`src/rtl/apb_arb_pkg.sv`:
```
// Shared types for the two-master APB3 arbiter: FSM states, grant codes,
// and the width helper for the wait-state timeout counter.
package apb_arb_pkg;

    typedef enum logic [1:0] {
        ST_IDLE,
        ST_SETUP,
        ST_ACCESS,
        ST_RESP
    } state_t;

    localparam logic [1:0] GNT_NONE = 2'b00;
    localparam logic [1:0] GNT_M0   = 2'b01;
    localparam logic [1:0] GNT_M1   = 2'b10;

    // ceil(log2(n)), never less than 1 so a disabled timeout still has a counter
    function automatic int clog2(input int n);
        int w;
        w = 1;
        while ((1 << w) < n) w = w + 1;
        return w;
    endfunction

endpackage

```
`src/rtl/apb_rr_pick2.sv`:
```
// Two-way round-robin picker: the requester not granted last wins a tie.
// Purely combinational, one-hot grant output.
module apb_rr_pick2
    import apb_arb_pkg::*;
(
    input  logic [1:0] i_req,
    input  logic       i_last,
    output logic [1:0] o_grant
);

    always_comb begin
        o_grant = GNT_NONE;
        unique case (i_req)
            2'b01:   o_grant = GNT_M0;
            2'b10:   o_grant = GNT_M1;
            2'b11:   o_grant = i_last ? GNT_M0 : GNT_M1;
            default: o_grant = GNT_NONE;
        endcase
    end

endmodule

```
`src/rtl/apb_dual_master_arb.sv`:
```
// Two-master to one-slave APB3 arbiter, round-robin per transfer, with each
// granted transfer re-issued as a registered SETUP/ACCESS pair and a wait timeout.
module apb_dual_master_arb
    import apb_arb_pkg::*;
#(
    parameter int ADDR_WIDTH = 32,
    parameter int DATA_WIDTH = 32,
    parameter int TIMEOUT    = 255
) (
    input  logic                  PCLK,
    input  logic                  PRESET,
    input  logic                  M0_PSEL,
    input  logic                  M0_PENABLE,
    input  logic                  M0_PWRITE,
    input  logic [ADDR_WIDTH-1:0] M0_PADDR,
    input  logic [DATA_WIDTH-1:0] M0_PWDATA,
    output logic [DATA_WIDTH-1:0] M0_PRDATA,
    output logic                  M0_PREADY,
    output logic                  M0_PSLVERR,
    input  logic                  M1_PSEL,
    input  logic                  M1_PENABLE,
    input  logic                  M1_PWRITE,
    input  logic [ADDR_WIDTH-1:0] M1_PADDR,
    input  logic [DATA_WIDTH-1:0] M1_PWDATA,
    output logic [DATA_WIDTH-1:0] M1_PRDATA,
    output logic                  M1_PREADY,
    output logic                  M1_PSLVERR,
    output logic                  S_PSEL,
    output logic                  S_PENABLE,
    output logic                  S_PWRITE,
    output logic [ADDR_WIDTH-1:0] S_PADDR,
    output logic [DATA_WIDTH-1:0] S_PWDATA,
    input  logic [DATA_WIDTH-1:0] S_PRDATA,
    input  logic                  S_PREADY,
    input  logic                  S_PSLVERR,
    output logic [1:0]            GRANT,
    output logic                  TIMEOUT_ERR
);

    localparam int CNT_W = clog2(TIMEOUT + 1);
    localparam logic [CNT_W-1:0] TO_LAST =
        (TIMEOUT == 0) ? '0 : CNT_W'(TIMEOUT - 1);

    state_t                r_state;
    state_t                w_next;
    logic [1:0]            r_gnt;
    logic                  r_last;
    logic [ADDR_WIDTH-1:0] r_addr;
    logic [DATA_WIDTH-1:0] r_wdata;
    logic                  r_write;
    logic [DATA_WIDTH-1:0] r_rdata;
    logic                  r_slverr;
    logic                  r_to_err;
    logic [CNT_W-1:0]      r_cnt;
    logic [1:0]            w_pick;
    logic                  w_timeout;
    logic                  w_resp;
    logic                  w_unused;

    // PENABLE is not needed: PSEL alone marks a pending request
    assign w_unused  = &{1'b0, M0_PENABLE, M1_PENABLE};
    assign w_timeout = (TIMEOUT != 0) && (r_cnt == TO_LAST);

    apb_rr_pick2 u_pick (
        .i_req   ({M1_PSEL, M0_PSEL}),
        .i_last  (r_last),
        .o_grant (w_pick)
    );

    always_ff @(posedge PCLK or posedge PRESET) begin
        if (PRESET) r_state <= ST_IDLE;
        else        r_state <= w_next;
    end

    always_comb begin
        w_next = r_state;
        unique case (r_state)
            ST_IDLE:   if (w_pick != GNT_NONE) w_next = ST_SETUP;
            ST_SETUP:  w_next = ST_ACCESS;
            ST_ACCESS: if (S_PREADY || w_timeout) w_next = ST_RESP;
            ST_RESP:   w_next = ST_IDLE;
            default:   w_next = ST_IDLE;
        endcase
    end

    always_comb begin
        S_PSEL     = (r_state == ST_SETUP) || (r_state == ST_ACCESS);
        S_PENABLE  = (r_state == ST_ACCESS);
        S_PWRITE   = r_write;
        S_PADDR    = r_addr;
        S_PWDATA   = r_wdata;
        GRANT      = r_gnt;
        TIMEOUT_ERR = r_to_err;
        w_resp     = (r_state == ST_RESP);
        M0_PREADY  = w_resp && r_gnt[0];
        M1_PREADY  = w_resp && r_gnt[1];
        M0_PSLVERR = M0_PREADY && r_slverr;
        M1_PSLVERR = M1_PREADY && r_slverr;
        M0_PRDATA  = M0_PREADY ? r_rdata : '0;
        M1_PRDATA  = M1_PREADY ? r_rdata : '0;
    end

    always_ff @(posedge PCLK or posedge PRESET) begin
        if (PRESET) begin
            r_gnt    <= GNT_NONE;
            r_last   <= 1'b1;
            r_addr   <= '0;
            r_wdata  <= '0;
            r_write  <= 1'b0;
            r_rdata  <= '0;
            r_slverr <= 1'b0;
            r_to_err <= 1'b0;
            r_cnt    <= '0;
        end else begin
            r_to_err <= 1'b0;
            unique case (r_state)
                ST_IDLE: begin
                    if (w_pick != GNT_NONE) begin
                        r_gnt   <= w_pick;
                        r_addr  <= w_pick[1] ? M1_PADDR  : M0_PADDR;
                        r_wdata <= w_pick[1] ? M1_PWDATA : M0_PWDATA;
                        r_write <= w_pick[1] ? M1_PWRITE : M0_PWRITE;
                    end
                end
                ST_ACCESS: begin
                    if (r_cnt != '1) r_cnt <= r_cnt + 1'b1;
                    if (S_PREADY) begin
                        r_rdata  <= S_PRDATA;
                        r_slverr <= S_PSLVERR;
                    end else if (w_timeout) begin
                        r_rdata  <= '0;
                        r_slverr <= 1'b1;
                        r_to_err <= 1'b1;
                    end
                end
                ST_RESP: begin
                    r_last <= r_gnt[1];
                    r_gnt  <= GNT_NONE;
                    r_cnt  <= '0;
                end
                default: ;
            endcase
        end
    end

endmodule

```
`config.mk`:
```
export PLATFORM = ihp-sg13g2
export DESIGN_NAME = apb_dual_master_arb
export DESIGN_NICKNAME = d
export VERILOG_FILES = /design/src/rtl/apb_arb_pkg.sv /design/src/rtl/apb_rr_pick2.sv /design/src/rtl/apb_dual_master_arb.sv
export SDC_FILE = /design/constraint.sdc
export NUM_CORES = 1
export LEC_CHECK = 0
export ABC_AREA = 1
export BUFFER_PORTS_ARGS = -buffer_cell sg13g2_buf_2
export CORE_MARGIN = 35
export CORE_UTILIZATION = 49
export DETAILED_ROUTE_END_ITERATION = 10
export PLACE_DENSITY = 0.86
export SYNTH_ARGS = -nofsm -noshare
export SYNTH_HDL_FRONTEND = slang
export SYNTH_SLANG_ARGS = --single-unit
```
`constraint.sdc`:
```
create_clock -name PCLK -period 2.55 [get_ports PCLK]
set_clock_uncertainty 0.05 [all_clocks]
set_input_delay 0 -clock PCLK [delete_from_list [all_inputs] [get_ports PCLK]]
set_output_delay 0 -clock PCLK [all_outputs]
set_load 0.1 [all_outputs]
```
# Yosys cells after proc, flatten, opt, wreduce, memory -nomap -nowiden
# Cells that the tools add are included.
# word_totals
ff_bits	112
out_inout_bits	138
word_cells	59
# op_classes
addsub	1
n_eq_ne	11
muxes	21
n_reduce_logical	16
# ops
op	n
$mux W32	6
$pmux W8 S2	1
$reduce_and A2 Y1	5
$add A8 B1 Y8 const B	1
$eq A2 B2 Y1 const B	4
$eq A8 B8 Y1 const B	1
$mux W2	4
$mux W8	1
$ne A8 B8 Y1 const B	1
$pmux W2 S4	1
$reduce_bool A2 Y1	4
$mux W1	6
$pmux W2 S3	1
$eq A2 B1 Y1 const B	2
$logic_and A1 B1 Y1	4
$ne A2 B1 Y1 const B	2
$pmux W2 S2	1
$logic_not A2 Y1	1
$logic_or A1 B1 Y1	2
$ne A2 B2 Y1 const B	1

# Logic depth before layout (Yosys ltp)
# Gate-level depths: netlist of the first run.
# logic_depth
ltp_word	5
ltp_mapped	9
depth_no_buf	7

# Hierarchy
# From an unflattened synthesis of the first run, not the netlist that was laid out.
# unflattened
hier_cells	711
area_unflattened_um2	10864.6
# by_module_without_submodules
mod	instances	cells_each	area_per_inst_um2	seq_area_each_um2
apb_dual_master_arb	1	706	10819.3	5486.7
apb_rr_pick2	1	5	45.4	0.0

# Worst setup path after synthesis of the first run
# OpenSTA, ideal clock, no wires.
# synth_path
kind	reg2out
from	reg r_gnt[0] (netlist: GRANT[0])
to	out M0_PRDATA[10]
arrival_time_ns	1.378
slack_ns	1.122
path_stages_with_launch	5
n_path_buf	2
path_cell_list	dfrbpq_1 -> nand2_1 -> buf_4 -> buf_8 -> nor2_1
# synth_via
elab_chain_len	2
# synth_lines
element	line	text
start, declared	apb_dual_master_arb.sv:46	logic [1:0] r_gnt;
start signal, assigned	apb_dual_master_arb.sv:119	r_gnt <= w_pick;
$logic_and A1 B1 Y1	apb_dual_master_arb.sv:95	M0_PREADY = w_resp && r_gnt[0];
$mux W32	apb_dual_master_arb.sv:99	M0_PRDATA = M0_PREADY ? r_rdata : '0;
end, declared	apb_dual_master_arb.sv:17	output logic [DATA_WIDTH-1:0] M0_PRDATA,
# No other way between the ends.

# Worst setup path in the final report of the first run
# layout_path
from	reg r_last
to	reg r_addr[18] (netlist: S_PADDR[18])
# layout_via
elab_chain_len	4
word_cells_on_any_way	5
# layout_lines
element	line	text
start, declared	apb_dual_master_arb.sv:47	logic r_last;
start signal, assigned	apb_dual_master_arb.sv:137	r_last <= r_gnt[1];
$mux W2 (*)	apb_rr_pick2.sv:16	2'b11: o_grant = i_last ? GNT_M0 : GNT_M1;
$pmux W2 S3 (*)	apb_rr_pick2.sv:13	unique case (i_req)
$reduce_bool A2 Y1	apb_dual_master_arb.sv:118	if (w_pick != GNT_NONE) begin
$reduce_and A2 Y1 (no source line)	--	
end signal, assigned	apb_dual_master_arb.sv:120	r_addr <= w_pick[1] ? M1_PADDR : M0_PADDR;
end, declared	apb_dual_master_arb.sv:48	logic [ADDR_WIDTH-1:0] r_addr;
# Every way passes the cells marked *; elsewhere a longest branch is shown, timed or not.
# A chain may end at the register's enable or synchronous reset.

==> run summary, run 1 <==
- Initial DRC Count: 863
- number of buffers inserted during clock tree synthesis: 17
- critical path class: reg -> reg
- area of the core region: 21240 um2
- nature of the critical path endpoint: flop
- Die X: 218.1 um
- RSZ-0062 raised after global routing: false
- portion of netlist area occupied by mux cells: 0%
- total power per unit cell area: 628.0 nW/um2
- arrival time reported for the critical path endpoint: 2140 ps
- count of maximum capacitance violations: 0
- total wire length after detailed routing: 43890 um
- VDD IR-drop max: 0.01426 V
- maximum number of pins on one net before global-route repair: 17
- input/output buffers: 305
- row count: 38
- routed via count divided by cell count: 6.086
- hold crit path type: in -> async
- final worst-path cycle share: 78.72%
- violations in the final reports: fanout limit
- Worst-Skew Late Latency: 290 ps
- drc violations: 0
- Max-slew headroom: 81.03%
- xor and xnor fraction of the mapped netlist area: 0.5407%
- layout overhead on the synthesized area: 56.18%
- worst path setup slack after routing: 542.6 ps
- largest fanout on the critical path: 8
- total vias in the final route: 7455
- final number of setup-violating endpoints: 0
- Root Driver: buf_8
- number of fill cells: 731
- sum of negative setup slack: 0 ps
- yosys synthesis warning count: 1
- CTS clk-pin slew, worst paths: 30 ps
- simple-gate portion of the synthesized area: 21.42%
- first-pass GRT wire length: 61500 um
- WHS: 191.2 ps
- GP Congestion: 0.6368
- number of setup buffers added after CTS: 0
- antenna violations before repair: 0
- buffer depth of the longest clock path: 2
- most frequent cells in the layout: buf_2, dlygate4sd3_1, nand2_1
- Worst Max-Slew Pin Slew: 475.6 ps
- clock tree from TritonCTS: done
- clk sinks: 112
- pins over their fanout limit: 1
- CTS HTree Levels: 4
- via count of the first global-routing pass: 7396
- total die area: 47550 um2
- Synth Register Bits: 112
- proportion of synthesized chip area in sequential cells: 51.09%
- minimum clock period: 2007 ps
- number of hold violations in the final report: 0
- average footprint of a synthesized cell: 15.30 um2
- y dimension of the die: 218.1 um
- first-pass detailed-route iteration total: 5
- share of layout cells above drive strength 1: 32.90%
- combinational family with the most area after synthesis: simple AND/OR/NAND/NOR gates
- number of nets at the end of the flow: 1397
- FMAX: 498.2 MHz
- dpl hpwl: 27950 um
- tap cells: 0
- mean routed wirelength per cell: 35.83 um
- Antenna Violating Nets Remaining: 0
- total count of max-transition violations in the final report: 0
- Antenna Cells: 0
- mapped cell area: 10740 um2
- WP data required: 2680 ps
- # IOs: 308
- synthesized instance count: 702
- complex-gate fraction of the synthesized area: 13.51%
- most common flop cell mapped by yosys: dfrbpq_1
- total placed instance area: 13300 um2
- leading cell type in the layout, fill and taps excluded: buf_2
- final std cell area, no fill: 16780 um2
- Global Route Usage Sum: 11.74%
- total congestion overflow: 0
- status: finished, violations left
- Startpoint Class: flop
- Leakage Power: 471.7 nW
- effective utilization at floorplan: 50.58%
- worst-case setup slack after placement: 932.9 ps
- number of distinct library cells after synthesis: 23
- synthesized net count: 872
worst paths after layout:
check                            start            to  slack, ps  depth (start not counted)
max                             r_last   S_PADDR[18]        540                          9
min                             PRESET    S_PADDR[2]        190                          3
max reg2reg                     r_last   S_PADDR[18]        540                          9
min reg2reg                r_rdata[23]   r_rdata[23]        240                          2
max in group asynchronous       PRESET  S_PWDATA[16]       1630                          5
min in group PCLK          S_PRDATA[3]    r_rdata[3]        200                          4
report_power, final:
group | switching, mW | internal [mW] | total, mW
Clock | 0.504 | 0.939 | 1.44
Sequential | 0.393 | 3.48 | 3.87
Combinational | 3.55 | 1.68 | 5.22
Total | 4.44 | 6.09 | 10.5
synthesized netlist by cell type (3+ instances only):
library cell  count  area, um2
dfrbpq_1        112       5487
buf_2            13      117.9
buf_1             3      21.77
inv_1           111      604.2
o21ai_1          10      90.72
buf_16            3      136.1
inv_2             3      21.77
nor3_1            3      27.22
a21oi_1          69      626.0
nor2_1           75      544.3
a22oi_1          65      705.2
buf_4            13      188.7
buf_8            14      330.2
nand2_2          66      718.5
xor2_1            3      43.55
nand3_1           4      36.29
nor2_2            3      32.66
nand2_1         124      899.9
worst max-delay path: stages, from the launching register on:
cell and delay, ps:
dfrbpq_1 180, inv_2 40, a21oi_2 110, buf_1 190
buf_1 200, buf_1 220, buf_1 230, nand2_1 140
a22oi_1 130, dlygate4sd3_1 400
cells by family (layout without fill, tap and decap cells):
kind of cell	count (synthesis)	after routing
and+or+nand+nor	278	278
DFF	112	112
xor gates and xnor gates	4	4
buffers and inverters	162	685
AOI/OAI and AO/OA	146	146
per-layer routing:
metal | track usage, % | wire (um) | vias up
Metal5 | 0.07243 | 119 | -
Metal4 | 1.433 | 3631 | 20
Metal3 | 18.93 | 19920 | 534
Metal2 | 27.51 | 20230 | 3554
Metal1 | - | - | 3347
stage by stage:
step | cells | power, mW | util [%]
6_report | 1225 | 10.54 | 79.00
3_3_place_gp | 1041 | 7.822 | 62.63
2_1_floorplan | 702 | 7.110 | -
3_5_place_dp | 1041 | 7.914 | 62.63
5_1_grt | 1225 | 10.87 | 79.00
4_1_cts | 1225 | 10.18 | 79.00
sequential cells by signal (all words and copies together) (netlist names):
name	count
GRANT	2
S_PADDR	32
S_PWDATA	32
S_PWRITE	1
TIMEOUT_ERR	1
r_cnt	8
r_last	1
r_rdata	32
r_slverr	1
r_state	2
timing repair:
item | in CTS | in global routing
hold buffers | 167 | 0
gates resized for setup | 0 | 0
hold endpoints to repair | 100 | 0
area by class of cell:
| class | instances | area [um2] | share of cell area (%) |
|---|---|---|---|
| repair buffers | 552 | 6080 | 36.24 |
| flip-flops and latches | 112 | 5487 | 32.71 |
| multi-input cells | 428 | 3812 | 22.72 |
| clock buffers | 17 | 749.3 | 4.467 |
| inverters | 116 | 647.7 | 3.861 |
(Power assumes the default switching activity.)
==> inputs of run 2 (changes only) <==
- ABC_AREA: 1 -> 0
- CORE_UTILIZATION: 49 -> 43
- PLACE_DENSITY: 0.86 -> 0.81
- clock period: 2.55 -> 1.68 ns (I/O delays scaled with it)
==> run 2 against run 1 <==
Against the previous run:
- the flow still finishes with violations (fanout limit)
- cell count is 18% lower
- cell area up 4.6%
- worst hold slack worse by 63 ps
- highest routed layer unchanged
- synthesized cell count decreased by 32%
- critical path depth shrank 3
- combinational power grew 42%
- power rose by 47%
- sequential share of layout area shrank 1.4 points
- synthesized area is 5.1% lower
- largest cell class unchanged
- register-to-register slack lost 380 ps
==> run summary, run 2 <==
- minimum clock period: 1551 ps
- proportion of synthesized chip area in sequential cells: 53.80%, +2.7 points
- most numerous cell types in the synthesized netlist: mux2_1, dfrbpq_1, and2_1
- total wire length after detailed routing: 40340 um, -8.1%
- cell internal power dissipation: 9.231 mW, +52%
- VDD IR-drop max: 0.01059 V, -26%
- clock tree from TritonCTS: done
- combinational share of power: 47.6%, -2.0 points
- clk sinks: 112, unchanged
- Initial DRC Count: 521, -40%
- synthesized net count: 648, -26%
- dpl hpwl: 26430 um, -5.5%
- Antenna Violating Nets Remaining: 0, unchanged
- relative contribution of the clock network to total power: 14.0%, +0.3 points
- delay-heaviest family, CP: simple AND/OR/NAND/NOR gates
- yosys synthesis warning count: 1, unchanged
- hold crit path type: in -> async
- violations in the final reports: fanout limit
- complex-gate fraction of the synthesized area: 5.906%, -7.6 points
- total power per unit cell area: 885.5 nW/um2, +41%
- first-pass GRT wire length: 56280 um, -8.5%
- average footprint of a synthesized cell: 21.34 um2, +39%
- CTS HTree Levels: 4, unchanged
- share of layout cells above drive strength 1: 34.80%, +1.9 points
- number of nets at the end of the flow: 1175, -16%
- y dimension of the die: 224.0 um, +2.7%
- largest fanout on the critical path: 8, unchanged
- maximum number of pins on one net before global-route repair: 17, unchanged
- total vias in the final route: 6053, -19%
- Startpoint Class: flop
- number of distinct library cells after synthesis: 25, +8.7%
- cell type with the highest occurrence count on the critical path: and2_1
- mapped cell area: 10200 um2, -5.1%
- via count of the first global-routing pass: 6166, -17%
- sum of negative setup slack: 0 ps, unchanged
- top-count cell post-synth: mux2_1
- cell taking the most area after synthesis: dfrbpq_1
- most frequent cells in the layout: buf_2, dlygate4sd3_1, mux2_1
- routed via count divided by cell count: 6.035, -0.84%
- # IOs: 308, unchanged
- total placed instance area: 14050 um2, +5.6%
- arrival time reported for the critical path endpoint: 1500 ps, -640 ps
- Global Route Usage Sum: 10.31%, -1.4 points
- stage delay of the slowest cell on the critical path: 270 ps, -130 ps
- number of hold violations in the final report: 0, unchanged
- status: finished, violations left
- Die X: 224.0 um, +2.7%
- antenna violations before repair: 0, unchanged
- area of the core region: 23220 um2, +9.4%
- Root Driver: buf_8
- GP Congestion: 0.6255, -1.8%
- share of total power consumed by net switching: 40.57%, -1.6 points
- sequential fraction of design power: 38.4%, +1.7 points
- WP buf/inv: 3, -3
- Synth Register Bits: 112, unchanged
- RSZ-0062 raised after global routing: false
- Antenna Cells: 0, unchanged
- chain of cells forming the critical path: and2_1 > and2_1 > buf_2 > buf_1 > and2_1 > buf_8
- layout overhead on the synthesized area: 72.02%
- Slowest-stage cell, CP: dfrbpq_1
- first-pass detailed-route iteration total: 4, -1
- final worst-path cycle share: 92.32%
- row count: 40, +5.3%
- area share of the largest cell type after synthesis: 53.80%, +2.7 points
- pins over their fanout limit: 1, unchanged
- total die area: 50180 um2, +5.5%
- CTS clk-pin slew, worst paths: 30 ps, about the same
- WHS: 128.5 ps, -62.68 ps
- combinational family with the most area after synthesis: multiplexers
- total count of max-transition violations in the final report: 0, unchanged
- WP data required: 1630 ps, -1050 ps
- final number of setup-violating endpoints: 0, unchanged
- number of fill cells: 793, +8.5%
- total congestion overflow: 0, unchanged
- number of setup buffers added after CTS: 0, unchanged
- worst path setup slack after routing: 129.1 ps, -413.5 ps
- portion of netlist area occupied by mux cells: 23.13%, +23 points
- mean routed wirelength per cell: 40.22 um, +12%
- synthesized instance count: 478, -32%
- number of buffers inserted during clock tree synthesis: 17, unchanged
- top post-synthesis cells by area: dfrbpq_1, mux2_1, and2_1, a21o_1, buf_2
- final std cell area, no fill: 17540 um2, +4.6%
- Max-slew headroom: 84.45%, +3.4 points
- most common flop cell mapped by yosys: dfrbpq_1
- critical path class: reg -> out
- effective utilization at floorplan: 43.91%, -6.7 points
- buffer depth of the longest clock path: 2, unchanged
- xor and xnor fraction of the mapped netlist area: 0.2846%, -0.26 points
- switching pwr: 6.303 mW, +42%
- input/output buffers: 305, unchanged
- tap cells: 0, unchanged
- count of maximum capacitance violations: 0, unchanged
- FMAX: 644.8 MHz
- drc violations: 0, unchanged
- nature of the critical path endpoint: primary output
- worst-case setup slack after placement: 190.2 ps, -742.7 ps
- Worst Max-Slew Pin Slew: 389.9 ps, -85.74 ps
- leading cell type in the layout, fill and taps excluded: buf_2
- simple-gate portion of the synthesized area: 12.54%, -8.9 points
- Worst-Skew Late Latency: 290 ps, about the same
- final cell utilization of the core: 75.54%, -3.5 points
- Leakage Power: 591.1 nW, +25%
run 2: area by class of cell:
type,count,area (um2),share of cell area [%]
Timing Repair Buffer,543,7002,39.91
Sequential cell,112,5487,31.28
Multi-Input combinational cell,325,4271,24.35
Clock buffer,17,749.3,4.271
Inverter,6,34.47,0.1965
run 2: final timing paths:
path,cells after the start,end,start,slack [ps]
setup / recovery,6,M1_PRDATA[4],r_state[0],130
hold / removal,3,r_rdata[2],PRESET,130
setup reg to reg,6,S_PWDATA[1],r_last,160
hold reg to reg,2,r_cnt[5],r_cnt[5],250
max in group asynchronous,4,S_PWDATA[6],PRESET,1060
min in group PCLK,4,r_slverr,S_PSLVERR,220
run 2: power groups by stage:
| stage | Sequential [mW] | Combinational [mW] | Clock [mW] |
|---|---|---|---|
| 6_report | 5.96 | 7.40 | 2.18 |
| 5_1_grt | 6.07 | 7.67 | 2.30 |
| 4_1_cts | 5.88 | 7.25 | 2.18 |
| 3_5_place_dp | 5.91 | 6.97 | 0 |
| 3_3_place_gp | 5.87 | 6.90 | 0 |
| 2_1_floorplan | 8.47 | 2.56 | 0 |
run 2: per-stage QoR:
step	cells	power, mW
final	1003	15.54
after global placement	818	12.77
after global routing	1003	16.03
after detailed placement	819	12.87
after CTS	1003	15.31
after floorplan	478	11.02
run 2: logic make-up (layout without fill, tap and decap cells):
group | count (synthesis) | after routing
compound gates | 52 | 52
xor+xnor | 2 | 2
buf+inv | 41 | 566
flops | 112 | 112
mux | 130 | 130
simple gates | 141 | 141
run 2: worst reg2reg max path, stage by stage (launching register included):
cell and delay [ps]:
dfrbpq_1 200, nand2b_1 80, and2_2 200, buf_8 140, mux2_1 180, dlygate4sd3_1 400
mux2_1 140
run 2: timing repair:
item | 4_1_cts | 5_1_grt
endpoints found under the setup margin | 0 | 36
hold buffers | 167 | 0
endpoints found under the hold margin | 101 | 0
resized for setup | 0 | 6
run 2: routing by layer:
layer,routed length [um],global-route usage (%),share of wire [%]
Metal4,2974,1.218,7.4
Metal3,15380,14.07,38
Metal2,21950,27.50,54
Metal5,33,0,0.082
